==> config.mk <==
export PLATFORM = ihp-sg13g2
export DESIGN_NAME = sap_control_sequencer
export DESIGN_NICKNAME = d
export VERILOG_FILES = /design/src/rtl/sap_pkg.sv /design/src/rtl/sap_tstate_ring.sv /design/src/rtl/sap_control_sequencer.sv
export SDC_FILE = /design/constraint.sdc
export NUM_CORES = 1
export LEC_CHECK = 0
export BUFFER_PORTS_ARGS = -buffer_cell sg13g2_buf_2
export CAP_MARGIN = 25
export CORE_AREA = 20 20 83 86
export DETAILED_ROUTE_END_ITERATION = 7
export DIE_AREA = 0 0 103 106
export PLACE_DENSITY = 0.39
export SLEW_MARGIN = 20
export SYNTH_ARGS = -nofsm -noshare
export SYNTH_HDL_FRONTEND = slang
export SYNTH_SLANG_ARGS = --single-unit
==> constraint.sdc <==
create_clock -name clk -period 1.17 [get_ports clk]
set_input_delay 0.0585 -clock clk [delete_from_list [all_inputs] [get_ports clk]]
set_output_delay 0.0585 -clock clk [all_outputs]
set_load 0.02 [all_outputs]
==> src/rtl/sap_pkg.sv <==
// sap_pkg: opcodes, one-hot T-state constants and control word for the SAP sequencer (SAP_JMP_EN adds lp)
package sap_pkg;
  localparam logic [3:0] OP_LDA = 4'b0000;
  localparam logic [3:0] OP_ADD = 4'b0001;
  localparam logic [3:0] OP_SUB = 4'b0010;
  localparam logic [3:0] OP_JMP = 4'b0011;
  localparam logic [3:0] OP_OUT = 4'b1110;
  localparam logic [3:0] OP_HLT = 4'b1111;
  localparam logic [5:0] T1 = 6'b000001;
  localparam logic [5:0] T2 = 6'b000010;
  localparam logic [5:0] T3 = 6'b000100;
  localparam logic [5:0] T4 = 6'b001000;
  localparam logic [5:0] T5 = 6'b010000;
  localparam logic [5:0] T6 = 6'b100000;
  typedef struct packed {
    logic cp, ep, lm, ce, li, ei, la, ea, su, eu, lb, lo;
`ifdef SAP_JMP_EN
    logic lp;
`endif
  } ctrl_word_t;
endpackage

==> src/rtl/sap_tstate_ring.sv <==
// sap_tstate_ring: one-hot T1..T6 ring counter with hold and restart-to-T1
module sap_tstate_ring
  import sap_pkg::*;
(
  input  logic       clk,
  input  logic       clr_n,
  input  logic       hold,
  input  logic       restart,
  output logic [5:0] tstate
);
  logic [5:0] r_t;
  // rotate one position per clock; hold freezes the ring, restart jumps back to T1
  always_ff @(posedge clk or negedge clr_n)
    if (!clr_n) r_t <= T1;
    else if (!hold) r_t <= restart ? T1 : {r_t[4:0], r_t[5]};
  assign tstate = r_t;
endmodule

==> src/rtl/sap_control_sequencer.sv <==
// sap_control_sequencer: T-state ring, opcode decode to control word and halt latch (SAP_JMP_EN adds JMP/lp)
module sap_control_sequencer
  import sap_pkg::*;
#(
  parameter int OPC_W     = 4,
  parameter bit SHORT_NOP = 1'b1
) (
  input  logic             clk,
  input  logic             clr_n,
  input  logic [OPC_W-1:0] opcode,
  output logic [5:0]       tstate,
  output logic             cp,
  output logic             ep,
  output logic             lm,
  output logic             ce,
  output logic             li,
  output logic             ei,
  output logic             la,
  output logic             ea,
  output logic             su,
  output logic             eu,
  output logic             lb,
  output logic             lo,
`ifdef SAP_JMP_EN
  output logic             lp,
`endif
  output logic             hlt
);
  logic [3:0] w_op;
  logic       w_lda, w_add, w_sub, w_out, w_hop, w_jmp, w_mem, w_alu;
  logic       w_hlt, w_restart;
  logic       r_hlt;
  ctrl_word_t w_cw;
  assign w_op  = 4'(opcode);
  assign w_lda = w_op == OP_LDA;
  assign w_add = w_op == OP_ADD;
  assign w_sub = w_op == OP_SUB;
  assign w_out = w_op == OP_OUT;
  assign w_hop = w_op == OP_HLT;
`ifdef SAP_JMP_EN
  assign w_jmp = w_op == OP_JMP;
`else
  assign w_jmp = 1'b0;
`endif
  assign w_alu = w_add | w_sub;
  assign w_mem = w_lda | w_alu;
  // halt takes effect in the T4 decode cycle itself so the ring never leaves T4
  assign w_hlt = r_hlt | (clr_n & tstate[3] & w_hop);
  // JMP and unknown opcodes count as short instructions; HLT is held instead
  assign w_restart = SHORT_NOP & tstate[3] & ~(w_mem | w_out | w_hop);
  sap_tstate_ring u_ring (
    .clk     (clk),
    .clr_n   (clr_n),
    .hold    (w_hlt),
    .restart (w_restart),
    .tstate  (tstate)
  );
  // halt latches at the first T4 of HLT and only clr_n releases it
  always_ff @(posedge clk or negedge clr_n)
    if (!clr_n) r_hlt <= 1'b0;
    else if (w_hlt) r_hlt <= 1'b1;
  // zero-latency control word; everything quiet in reset or halt
  always_comb begin
    w_cw = '0;
    if (clr_n && !w_hlt) begin
      w_cw.ep = tstate[0];
      w_cw.lm = tstate[0] | (tstate[3] & w_mem);
      w_cw.cp = tstate[1];
      w_cw.ce = tstate[2] | (tstate[4] & w_mem);
      w_cw.li = tstate[2];
      w_cw.ei = tstate[3] & (w_mem | w_jmp);
      w_cw.ea = tstate[3] & w_out;
      w_cw.lo = tstate[3] & w_out;
      w_cw.la = (tstate[4] & w_lda) | (tstate[5] & w_alu);
      w_cw.lb = tstate[4] & w_alu;
      w_cw.eu = tstate[5] & w_alu;
      w_cw.su = (tstate[4] | tstate[5]) & w_sub;
`ifdef SAP_JMP_EN
      w_cw.lp = tstate[3] & w_jmp;
`endif
    end
  end
`ifdef SAP_JMP_EN
  assign {cp, ep, lm, ce, li, ei, la, ea, su, eu, lb, lo, lp} = w_cw;
`else
  assign {cp, ep, lm, ce, li, ei, la, ea, su, eu, lb, lo} = w_cw;
`endif
  assign hlt = w_hlt;
endmodule

[Word-level counts from Yosys, hierarchy flattened]
Cells that the tools add are included.
Storage, ports and cells
  register bits: 7
  bits of input ports: 6
  output and inout port bits: 19
  logic and storage cells: 31
Operators by class
  equality and inequality tests: 4
  mux-type cells: 2
  bitwise logic cells: 20
  reductions and logical operators: 3
Operators by type and width (number)
  $mux W12: 1
  $and A1 B1 Y1: 10
  $or A1 B1 Y1: 9
  $eq A4 B4 Y1 const B: 2
  $mux W6: 1
  $eq A4 B1 Y1 const B: 1
  $eq A4 B2 Y1 const B: 1
  $logic_not A4 Y1: 1
  $logic_and A1 B1 Y1: 1
  $logic_not A1 Y1: 1
  $not A1 Y1: 1

[Logic depth before layout (Yosys ltp)]
Gate-level depths: netlist (run 1).
  depth after elaboration: 8
  mapped depth: 5
  gate-level depth less buffers: 4

[Hierarchy]
Synthesis (run 1) repeated with hierarchy kept, for this count alone.
Unflattened totals
  cell total of the unflattened synthesis: 62
  area total of the unflattened synthesis: 870.9 µm²
By module, submodules not included
  sap_tstate_ring: instances 1, cells an instance 24, area each 468.1 µm²
  sap_control_sequencer: instances 1, cells an instance 38, area each 402.8 µm²

[Worst setup path before layout (run 1)]
No wires, ideal clock.
  kind: reg2out
  start point: register u_ring.r_t[3], in the netlist u_ring.tstate[3]
  end point: output lo
  arrival: 0.998 ns
  required time: 1.112 ns
  path slack: 0.113 ns
  cell stages (with the launch flop): 4
  cell sequence: dfrbpq_1 nand3_1 nor4_1 buf_1
Between the ends
  word-level cells in the longest chain between the ends: 6
RTL lines
  from (decl): RTL line sap_tstate_ring.sv:11  | logic [5:0] r_t;
  from (signal assigned): RTL line sap_tstate_ring.sv:15  | else if (!hold) r_t <= restart ? T1 : {r_t[4:0], r_t[5]};
  $and A1 B1 Y1 (2 in series): RTL line sap_control_sequencer.sv:48  | assign w_hlt = r_hlt | (clr_n & tstate[3] & w_hop);
  $or A1 B1 Y1: RTL line sap_control_sequencer.sv:48
  $logic_not A1 Y1
  $logic_and A1 B1 Y1: RTL line sap_control_sequencer.sv:65  | if (clr_n && !w_hlt) begin
  $mux W12 (*): RTL line sap_control_sequencer.sv:65
  to (decl): RTL line sap_control_sequencer.sv:23  | output logic lo,
Mark *: on every way between the ends. The rest lies on a longest branch, timed or not.

[Worst setup path in the final report (run 1)]
  start point: register u_ring.r_t[3], in the netlist u_ring.tstate[3]
  end point: output hlt
Between the ends
  word-level cells in the longest chain between the ends: 3
RTL lines
  $and A1 B1 Y1 (2 in series): RTL line sap_control_sequencer.sv:48
  $or A1 B1 Y1: RTL line sap_control_sequencer.sv:48
  to (decl): RTL line sap_control_sequencer.sv:27  | output logic hlt
No other way between the ends.

==> reports/summary.txt, run 1 <==
run status = finished, final reports clean
DP Worst Slack = 0.171 ns
Critical Path Sink Type = output pin
Routability Congestion = 0.512
Tap Count = 0
Die Area = 10900 µm²
Leak Pwr = 166 nW
nets = 98
Cell Chain, Critical Path = nand3_1 -> o21ai_1 -> buf_1 -> buf_2
critical path type = reg2out
slowest stage delay, CP = 0.22 ns
Vias/cell = 5.47
Mapped Nets = 67
post-CTS setup buffer count = 0
CP Max Fanout = 7
max-fanout violation count = 0
worst min path class = in2async
largest net degree at the start of global routing = 9
Pins Over Slew Limit = 0
minimum clock period = 1.05 ns
Synth Warn # = 1
area delta synth->final = 29.4%
Final Util = 0.292
total grt overflow = 0
post-cts hold buffer count = 0
initial antenna violation count = 0
post-DP HPWL = 1.81 mm
Fmax = 951 MHz
Arrival @ worst endpoint = 0.99 ns
Fillers = 285
hold slack final = 0.130 ns
Final Hold Viols = 0
type of origin of the critical path = flop
Slew @ Worst Pin = 0.355 ns
DRC viols = 0
aggregate routed wire length = 2.18 mm
Starting Density = 0.225
register area share after synthesis = 0.403
clk slew on worst S/H paths = 0.05 ns
vias in the first global route = 527
max cap viols = 0
Setup violations, final = 0
PD cells = 408 nW/µm²
Synth Register Bits = 7
fraction of layout cells with a size suffix above 1 = 0.319
Max VDD drop = 2.22 mV
final clock period utilization by the worst path = 0.899
Yosys cell types = 20
Worst Path Buf+Inv = 2
slowest CP cell = dfrbpq_1
final worst clock skew = 0.00515 ns
vias post-DR = 498
CTS resizes = 0
DRT antenna net count = 0
Die Y = 106 µm
clk buf depth = 2
RSZ-0062 raised after global routing = false
CTS H-tree depth = 1
syn_area_per_cell = 14.0 µm²
cell count after synthesis = 61
diode count = 0
wire per inst = 23.9 µm
max_slew headroom = 0.859
Skew-Pair Late Insertion Delay = 0.15 ns
Final TNS setup = 0 ns
total track usage = 0.0295
DRC marker count from the first detailed-route iteration = 41
first-pass GRT wire length = 3.44 mm
core area = 3770 µm²
IO buf count = 24
Die Wd = 103 µm
CTS tree = done
CTS Sinks = 7
cts bufs inserted = 3
Critical Path RT = 1.11 ns
num rows = 16
PnR worst setup slack = 0.118 ns
synthesized area = 851 µm²
DRT Pass-1 Iters = 3
Root Buffer Master = buf_2
# IOs = 25
Top Family by Delay on Critical Path = buffers and inverters
[path summary, 6_finish.rpt]
path                                                     end  depth (start not counted)                          from  slack [ns]
worst max register to register  u_ring.tstate[3]$_DFFE_PN0N_                          5  u_ring.tstate[3]$_DFFE_PN0N_        0.16
worst max-delay path                                     hlt                          4  u_ring.tstate[3]$_DFFE_PN0N_        0.12
worst min register to register             r_hlt$_DFFE_PN0P_                          2             r_hlt$_DFFE_PN0P_        0.32
min in group clk                           r_hlt$_DFFE_PN0P_                          3                     opcode[2]        0.17
worst min-delay path            u_ring.tstate[4]$_DFFE_PN0N_                          1                         clr_n        0.13
max in group asynchronous       u_ring.tstate[2]$_DFFE_PN0N_                          2                         clr_n        0.85
[stage by stage]
| step | std cells | cell area, µm² | power (mW) |
|---|---|---|---|
| after detailed placement | 86 | 1060 | 0.347 |
| after global routing | 91 | 1100 | 0.469 |
| after global placement | 86 | 1060 | 0.347 |
| after floorplan | 61 | 851 | 0.332 |
| final | 91 | 1100 | 0.450 |
| after CTS | 90 | 1090 | 0.454 |
[synthesized netlist by cell type, drive strengths merged]
cell | n | area, µm²
nor3 | 6 | 61.7
dfrbpq | 7 | 343
nor2b | 1 | 9.07
buf | 2 | 30.8
nand3b | 1 | 12.7
inv | 6 | 32.7
a221oi | 1 | 14.5
a21oi | 4 | 36.3
a21o | 5 | 63.5
o21ai | 4 | 36.3
nand2b | 4 | 36.3
and2 | 4 | 36.3
nor4 | 1 | 10.9
nand2 | 4 | 29.0
nand3 | 2 | 18.1
nor2 | 7 | 50.8
a22oi | 1 | 10.8
mux2 | 1 | 18.1
[where the power goes]
group / internal, mW / switching (mW)
Sequential: 0.317 / 0
Combinational: 0.0110 / 0.0140
Clock: 0.0532 / 0.0543
[cell type report]
class,count,area (µm²),share of cell area
inverter,6,32.7,0.0297
timing repair buffer,28,249,0.226
sequential,7,343,0.311
clock buffer,3,27.2,0.0247
clock inverter,1,5.44,0.00494
multi-input combinational,46,445,0.404
[placed cells by master (no fill, tap or decap), types with 2 or more instances in the layout]
cell      netlist  routed
buf_2           0      28
inv_1           6       7
nor2_1          7       7
dfrbpq_1        7       7
nor3_1          5       5
a21o_1          5       5
nand2b_1        4       4
o21ai_1         4       4
nand2_1         4       4
and2_1          4       4
a21oi_1         4       4
buf_1           1       3
nand3_1         2       2
[flip-flops by register name (all words and copies together) (netlist names)]
| register | flops |
|---|---|
| u_ring.tstate | 6 |
| r_hlt | 1 |
[cell families (layout without fill, tap and decap cells)]
| family | Yosys count | count (layout) | share of synthesized area |
|---|---|---|---|
| mux | 1 | 1 | 0.0213 |
| simple gates | 30 | 30 | 0.311 |
| compound gates | 15 | 15 | 0.190 |
| buf+inv | 8 | 38 | 0.0746 |
| flops | 7 | 7 | 0.403 |
[per-layer routing]
metal	global-route usage	vias to the layer above	routed length [µm]
Metal5	0	-	0
Metal4	0	0	15
Metal3	0.0553	4	1190
Metal2	0.0634	222	975
Metal1	-	272	-
Note: power is estimated with default switching activity, not from simulation.
==> run 2: changes to the inputs <==
- clock period: 1.17 -> 1.35 ns (I/O delays scaled with it)
==> reports/summary.txt, run 2 (synthesized netlist as in run 1, its figures left out) <==
type of origin of the critical path = flop (unchanged)
diode count = 0 (unchanged)
Cell Chain, Critical Path = nand3_1 -> o21ai_1 -> nor2_1 -> buf_2 (was nand3_1 -> o21ai_1 -> buf_1 -> buf_2)
CTS H-tree depth = 1 (unchanged)
Multi-input gate area = 445 µm² (unchanged)
DP Worst Slack = 0.360 ns (was 0.171 ns)
final clock period utilization by the worst path = 0.849
clk buf depth = 2 (unchanged)
DRT antenna net count = 0 (unchanged)
Seq. cell area = 343 µm² (unchanged)
wire length on Metal2 = 972 µm (was 975 µm)
r2r setup slk = 0.35 ns (was 0.16 ns)
num rows = 16 (unchanged)
core area = 3770 µm² (unchanged)
largest net degree at the start of global routing = 9 (unchanged)
Critical Path Sink Type = output pin (unchanged)
DRC viols = 0 (unchanged)
Inst Count DP = 86 (unchanged)
# IOs = 25 (unchanged)
first-pass GRT wire length = 3.32 mm (was 3.44 mm)
Skew-Pair Late Insertion Delay = 0.15 ns (about the same)
Die Y = 106 µm (unchanged)
DRC marker count from the first detailed-route iteration = 17 (was 41)
fraction of layout cells with a size suffix above 1 = 0.311 (was 0.319)
IO buf count = 24 (unchanged)
Reg2Reg Depth = 5 (unchanged)
Final Hold Viols = 0 (unchanged)
RSZ-0062 raised after global routing = false (unchanged)
wire per inst = 24.3 µm (was 23.9 µm)
CTS tree = done (unchanged)
non-filler instance count after layout = 90 (was 91)
Arrival @ worst endpoint = 1.08 ns (was 0.99 ns)
Starting Density = 0.225 (unchanged)
PD cells = 359 nW/µm² (was 408 nW/µm²)
total grt overflow = 0 (unchanged)
post-cts hold buffer count = 0 (unchanged)
initial antenna violation count = 0 (unchanged)
slowest stage delay, CP = 0.32 ns (was 0.22 ns)
Crit Reg-Reg Startpoint = u_ring.tstate[3]$_DFFE_PN0N_ (unchanged)
DRT Pass-1 Iters = 4 (was 3)
CTS Sinks = 7 (unchanged)
post-CTS setup buffer count = 0 (unchanged)
post-DP HPWL = 1.82 mm (was 1.81 mm)
hold slack final = 0.124 ns (was 0.130 ns)
slowest CP cell = o21ai_1 (was dfrbpq_1)
area delta synth->final = 28.4% (was 29.4%)
Fmax = 872 MHz
minimum clock period = 1.15 ns
aggregate routed wire length = 2.18 mm (about the same)
Slew @ Worst Pin = 0.358 ns (was 0.355 ns)
Final TNS setup = 0 ns (unchanged)
Critical Path RT = 1.28 ns (was 1.11 ns)
Root Buffer Master = buf_2 (unchanged)
Setup violations, final = 0 (unchanged)
placed inst area = 1060 µm² (unchanged)
Max VDD drop = 1.77 mV (was 2.22 mV)
Final Util = 0.289 (was 0.292)
commonest non-fill, non-tap cell in the layout = buf_2 (unchanged)
vias in the first global route = 522 (was 527)
nets = 97 (was 98)
Vias/cell = 5.59 (was 5.47)
cts bufs inserted = 3 (unchanged)
CTS resizes = 0 (unchanged)
Die Wd = 103 µm (unchanged)
max-fanout violation count = 0 (unchanged)
Crit path depth = 4 (unchanged)
Top Family by Delay on Critical Path = compound AO/OA/AOI/OAI gates (was buffers and inverters)
wire length on Metal3 = 1.21 mm (was 1.19 mm)
run status = finished, final reports clean (unchanged)
Tap Count = 0 (unchanged)
Pwr Total = 0.392 mW (was 0.450 mW)
CP Max Fanout = 6 (was 7)
Die Area = 10900 µm² (unchanged)
max_slew headroom = 0.857 (was 0.859)
Routability Congestion = 0.518 (was 0.512)
routed length on Metal4 = 0 µm (was 15 µm)
critical path type = reg2out (unchanged)
total track usage = 0.0285 (was 0.0295)
commonest non-fill, non-tap cells in the layout = buf_2 (27), inv_1 (7), nor2_1 (7), dfrbpq_1 (7) (was buf_2 (28), inv_1 (7), nor2_1 (7), dfrbpq_1 (7))
Leak Pwr = 167 nW (was 166 nW)
Design Area, Final = 1090 µm² (was 1100 µm²)
PnR worst setup slack = 0.204 ns (was 0.118 ns)
worst min path class = in2async (unchanged)
clk slew on worst S/H paths = 0.04 ns (was 0.05 ns)
max reg flops = 6 (unchanged)
Fillers = 283 (was 285)
max cap viols = 0 (unchanged)
Pins Over Slew Limit = 0 (unchanged)
end of the worst register-to-register path = u_ring.tstate[3]$_DFFE_PN0N_ (unchanged)
Worst Path Buf+Inv = 1 (was 2)
final worst clock skew = 0.00631 ns (was 0.00515 ns)
vias post-DR = 503 (was 498)
-- run 2: area by class of cell --
class / count / area share
sequential: 7 / 0.314
inverter: 6 / 0.0299
clock inverter: 1 / 0.00498
timing repair buffer: 27 / 0.219
clock buffer: 3 / 0.0249
multi-input combinational: 46 / 0.407
-- run 2: worst max-delay path by stage --
| stage | start | to | slack (ns) |
|---|---|---|---|
| 2_1_floorplan | u_ring.tstate[3]$_DFFE_PN0N_ | lo | 0.28 |
| 3_3_place_gp | u_ring.tstate[3]$_DFFE_PN0N_ | u_ring.tstate[0]$_DFFE_PN1N_ | 0.37 |
| 3_5_place_dp | u_ring.tstate[3]$_DFFE_PN0N_ | u_ring.tstate[3]$_DFFE_PN0N_ | 0.36 |
| 4_1_cts | u_ring.tstate[3]$_DFFE_PN0N_ | ce | 0.20 |
| 5_1_grt | u_ring.tstate[3]$_DFFE_PN0N_ | ce | 0.09 |
| 6_report | u_ring.tstate[3]$_DFFE_PN0N_ | ce | 0.20 |
-- run 2: power breakdown --
group | switching (mW) | total [mW] | internal, mW
clock | 0.0490 | 0.0953 | 0.0461
sequential | 0 | 0.275 | 0.275
combinational | 0.0125 | 0.0220 | 0.00953
-- run 2: metal layers --
metal | track usage | part of all wire
Metal2 | 0.0602 | 0.45
Metal3 | 0.0543 | 0.55
Metal4 | 0 | 0
Metal5 | 0 | 0
==> run 3: changes to the inputs <==
- clock period: 1.35 -> 1.1 ns (I/O delays scaled with it)
==> reports/summary.txt, run 3 (synthesized netlist as in run 1, its figures left out) <==
Fmax = 998 MHz
core area = 3770 µm² (unchanged)
CTS resizes = 0 (unchanged)
IO buf count = 24 (unchanged)
Critical Path Sink Type = output pin (unchanged)
vias post-DR = 506 (was 503)
# IOs = 25 (unchanged)
clock network power share = 0.245 (was 0.243)
CTS Sinks = 7 (unchanged)
Tap Count = 0 (unchanged)
max reg flops = 6 (unchanged)
DRC marker count from the first detailed-route iteration = 33 (was 17)
worst min path class = in2reg (was in2async)
Pwr Total = 0.482 mW (was 0.392 mW)
Final TNS setup = 0 ns (unchanged)
DRC viols = 0 (unchanged)
initial antenna violation count = 0 (unchanged)
switch share = 0.158 (was 0.157)
RSZ-0062 raised after global routing = false (unchanged)
wire per inst = 24.1 µm (was 24.3 µm)
DRT antenna net count = 0 (unchanged)
cts bufs inserted = 3 (unchanged)
PD cells = 435 nW/µm² (was 359 nW/µm²)
minimum clock period = 1.00 ns
total track usage = 0.0302 (was 0.0285)
Slew @ Worst Pin = 0.403 ns (was 0.358 ns)
vias in the first global route = 577 (was 522)
commonest non-fill, non-tap cell in the layout = buf_2 (unchanged)
Final Hold Viols = 0 (unchanged)
Design Area, Final = 1110 µm² (was 1090 µm²)
Die Wd = 103 µm (unchanged)
aggregate routed wire length = 2.22 mm (was 2.18 mm)
clk slew on worst S/H paths = 0.04 ns (about the same)
placed inst area = 1070 µm² (was 1060 µm²)
num rows = 16 (unchanged)
commonest non-fill, non-tap cells in the layout = buf_2 (28), inv_1 (7), nor2_1 (7), dfrbpq_1 (7) (was buf_2 (27), inv_1 (7), nor2_1 (7), dfrbpq_1 (7))
fraction of layout cells with a size suffix above 1 = 0.315 (was 0.311)
final worst clock skew = 0.00351 ns (was 0.00631 ns)
Max VDD drop = 2.15 mV (was 1.77 mV)
Die Y = 106 µm (unchanged)
max_slew headroom = 0.839 (was 0.857)
net switching power figure = 0.0762 mW (was 0.0615 mW)
CTS tree = done (unchanged)
Die Area = 10900 µm² (unchanged)
Vias/cell = 5.50 (was 5.59)
Skew-Pair Late Insertion Delay = 0.15 ns (about the same)
DP Worst Slack = 0.106 ns (was 0.360 ns)
final clock period utilization by the worst path = 0.911
Starting Density = 0.225 (unchanged)
DRT Pass-1 Iters = 2 (was 4)
Setup violations, final = 0 (unchanged)
post-DP HPWL = 1.84 mm (was 1.82 mm)
Critical Path RT = 1.04 ns (was 1.28 ns)
type of origin of the critical path = flop (unchanged)
max cap viols = 0 (unchanged)
Logic pwr share = 0.056 (about the same)
CTS H-tree depth = 1 (unchanged)
Fillers = 276 (was 283)
CP Max Fanout = 6 (unchanged)
nets = 99 (was 97)
Pins Over Slew Limit = 0 (unchanged)
Reg power frac = 0.700 (was 0.701)
PnR worst setup slack = 0.0980 ns (was 0.204 ns)
first-pass GRT wire length = 3.51 mm (was 3.32 mm)
clk buf depth = 2 (unchanged)
diode count = 0 (unchanged)
Root Buffer Master = buf_2 (unchanged)
max-fanout violation count = 0 (unchanged)
Routability Congestion = 0.523 (was 0.518)
area delta synth->final = 30.3% (was 28.4%)
Leak Pwr = 168 nW (was 167 nW)
critical path type = reg2out (unchanged)
run status = finished, final reports clean (unchanged)
cell-internal power = 0.405 mW (was 0.330 mW)
Arrival @ worst endpoint = 0.95 ns (was 1.08 ns)
total grt overflow = 0 (unchanged)
largest net degree at the start of global routing = 9 (unchanged)
run 3: final timing paths:
check,start,to,slack (ns),cells past startpoint
setup / recovery,u_ring.tstate[3]$_DFFE_PN0N_,hlt,0.1,4
hold / removal,clr_n,r_hlt$_DFFE_PN0P_,0.15,3
setup reg to reg,u_ring.tstate[3]$_DFFE_PN0N_,u_ring.tstate[0]$_DFFE_PN1N_,0.13,5
hold reg to reg,r_hlt$_DFFE_PN0P_,r_hlt$_DFFE_PN0P_,0.32,2
max in group asynchronous,clr_n,r_hlt$_DFFE_PN0P_,0.74,2
min in group asynchronous,clr_n,u_ring.tstate[1]$_DFFE_PN0N_,0.34,2
run 3: cell type report:
class                           count  area [µm²]  area share
Timing Repair Buffer               29         256       0.231
Clock buffer                        3        27.2      0.0245
Multi-Input combinational cell     46         445       0.401
Clock inverter                      1        5.44     0.00491
Inverter                            6        32.7      0.0295
Sequential cell                     7         343       0.309
run 3: power by group through the flow:
stage                     Combinational [mW]  Clock [mW]  Sequential (mW)
after CTS                             0.0271       0.122            0.337
final                                 0.0269       0.118            0.337
after global routing                  0.0295       0.135            0.336
after detailed placement              0.0269           0            0.342
after floorplan                       0.0107           0            0.342
after global placement                0.0273           0            0.342
run 3: timing repair:
item,4_1_cts,5_1_grt
hold buffers,0,0
setup buffers,0,1
setup endpoints to repair,0,7
run 3: metrics by stage:
stage	utilization	instances	hold WS [ns]
detailed placement	0.283	87	0.307
global route	0.294	92	0.163
global placement	0.283	87	0.314
CTS	0.291	91	0.146
finish	0.294	92	0.147
floorplan	-	61	0.152
run 3: worst max-delay path: stages (launching register included):
cell      delay [ns]
dfrbpq_1        0.19
nand3_1         0.16
o21ai_1         0.16
buf_1           0.16
buf_2           0.13
run 3: routing by layer:
layer	part of all wire	global-route usage	wire length (µm)	vias to the layer above
Metal5	0	0	0	-
Metal4	0	0	0	0
Metal3	0.57	0.0579	1270	0
Metal2	0.43	0.0634	947	233
Metal1	-	-	-	273
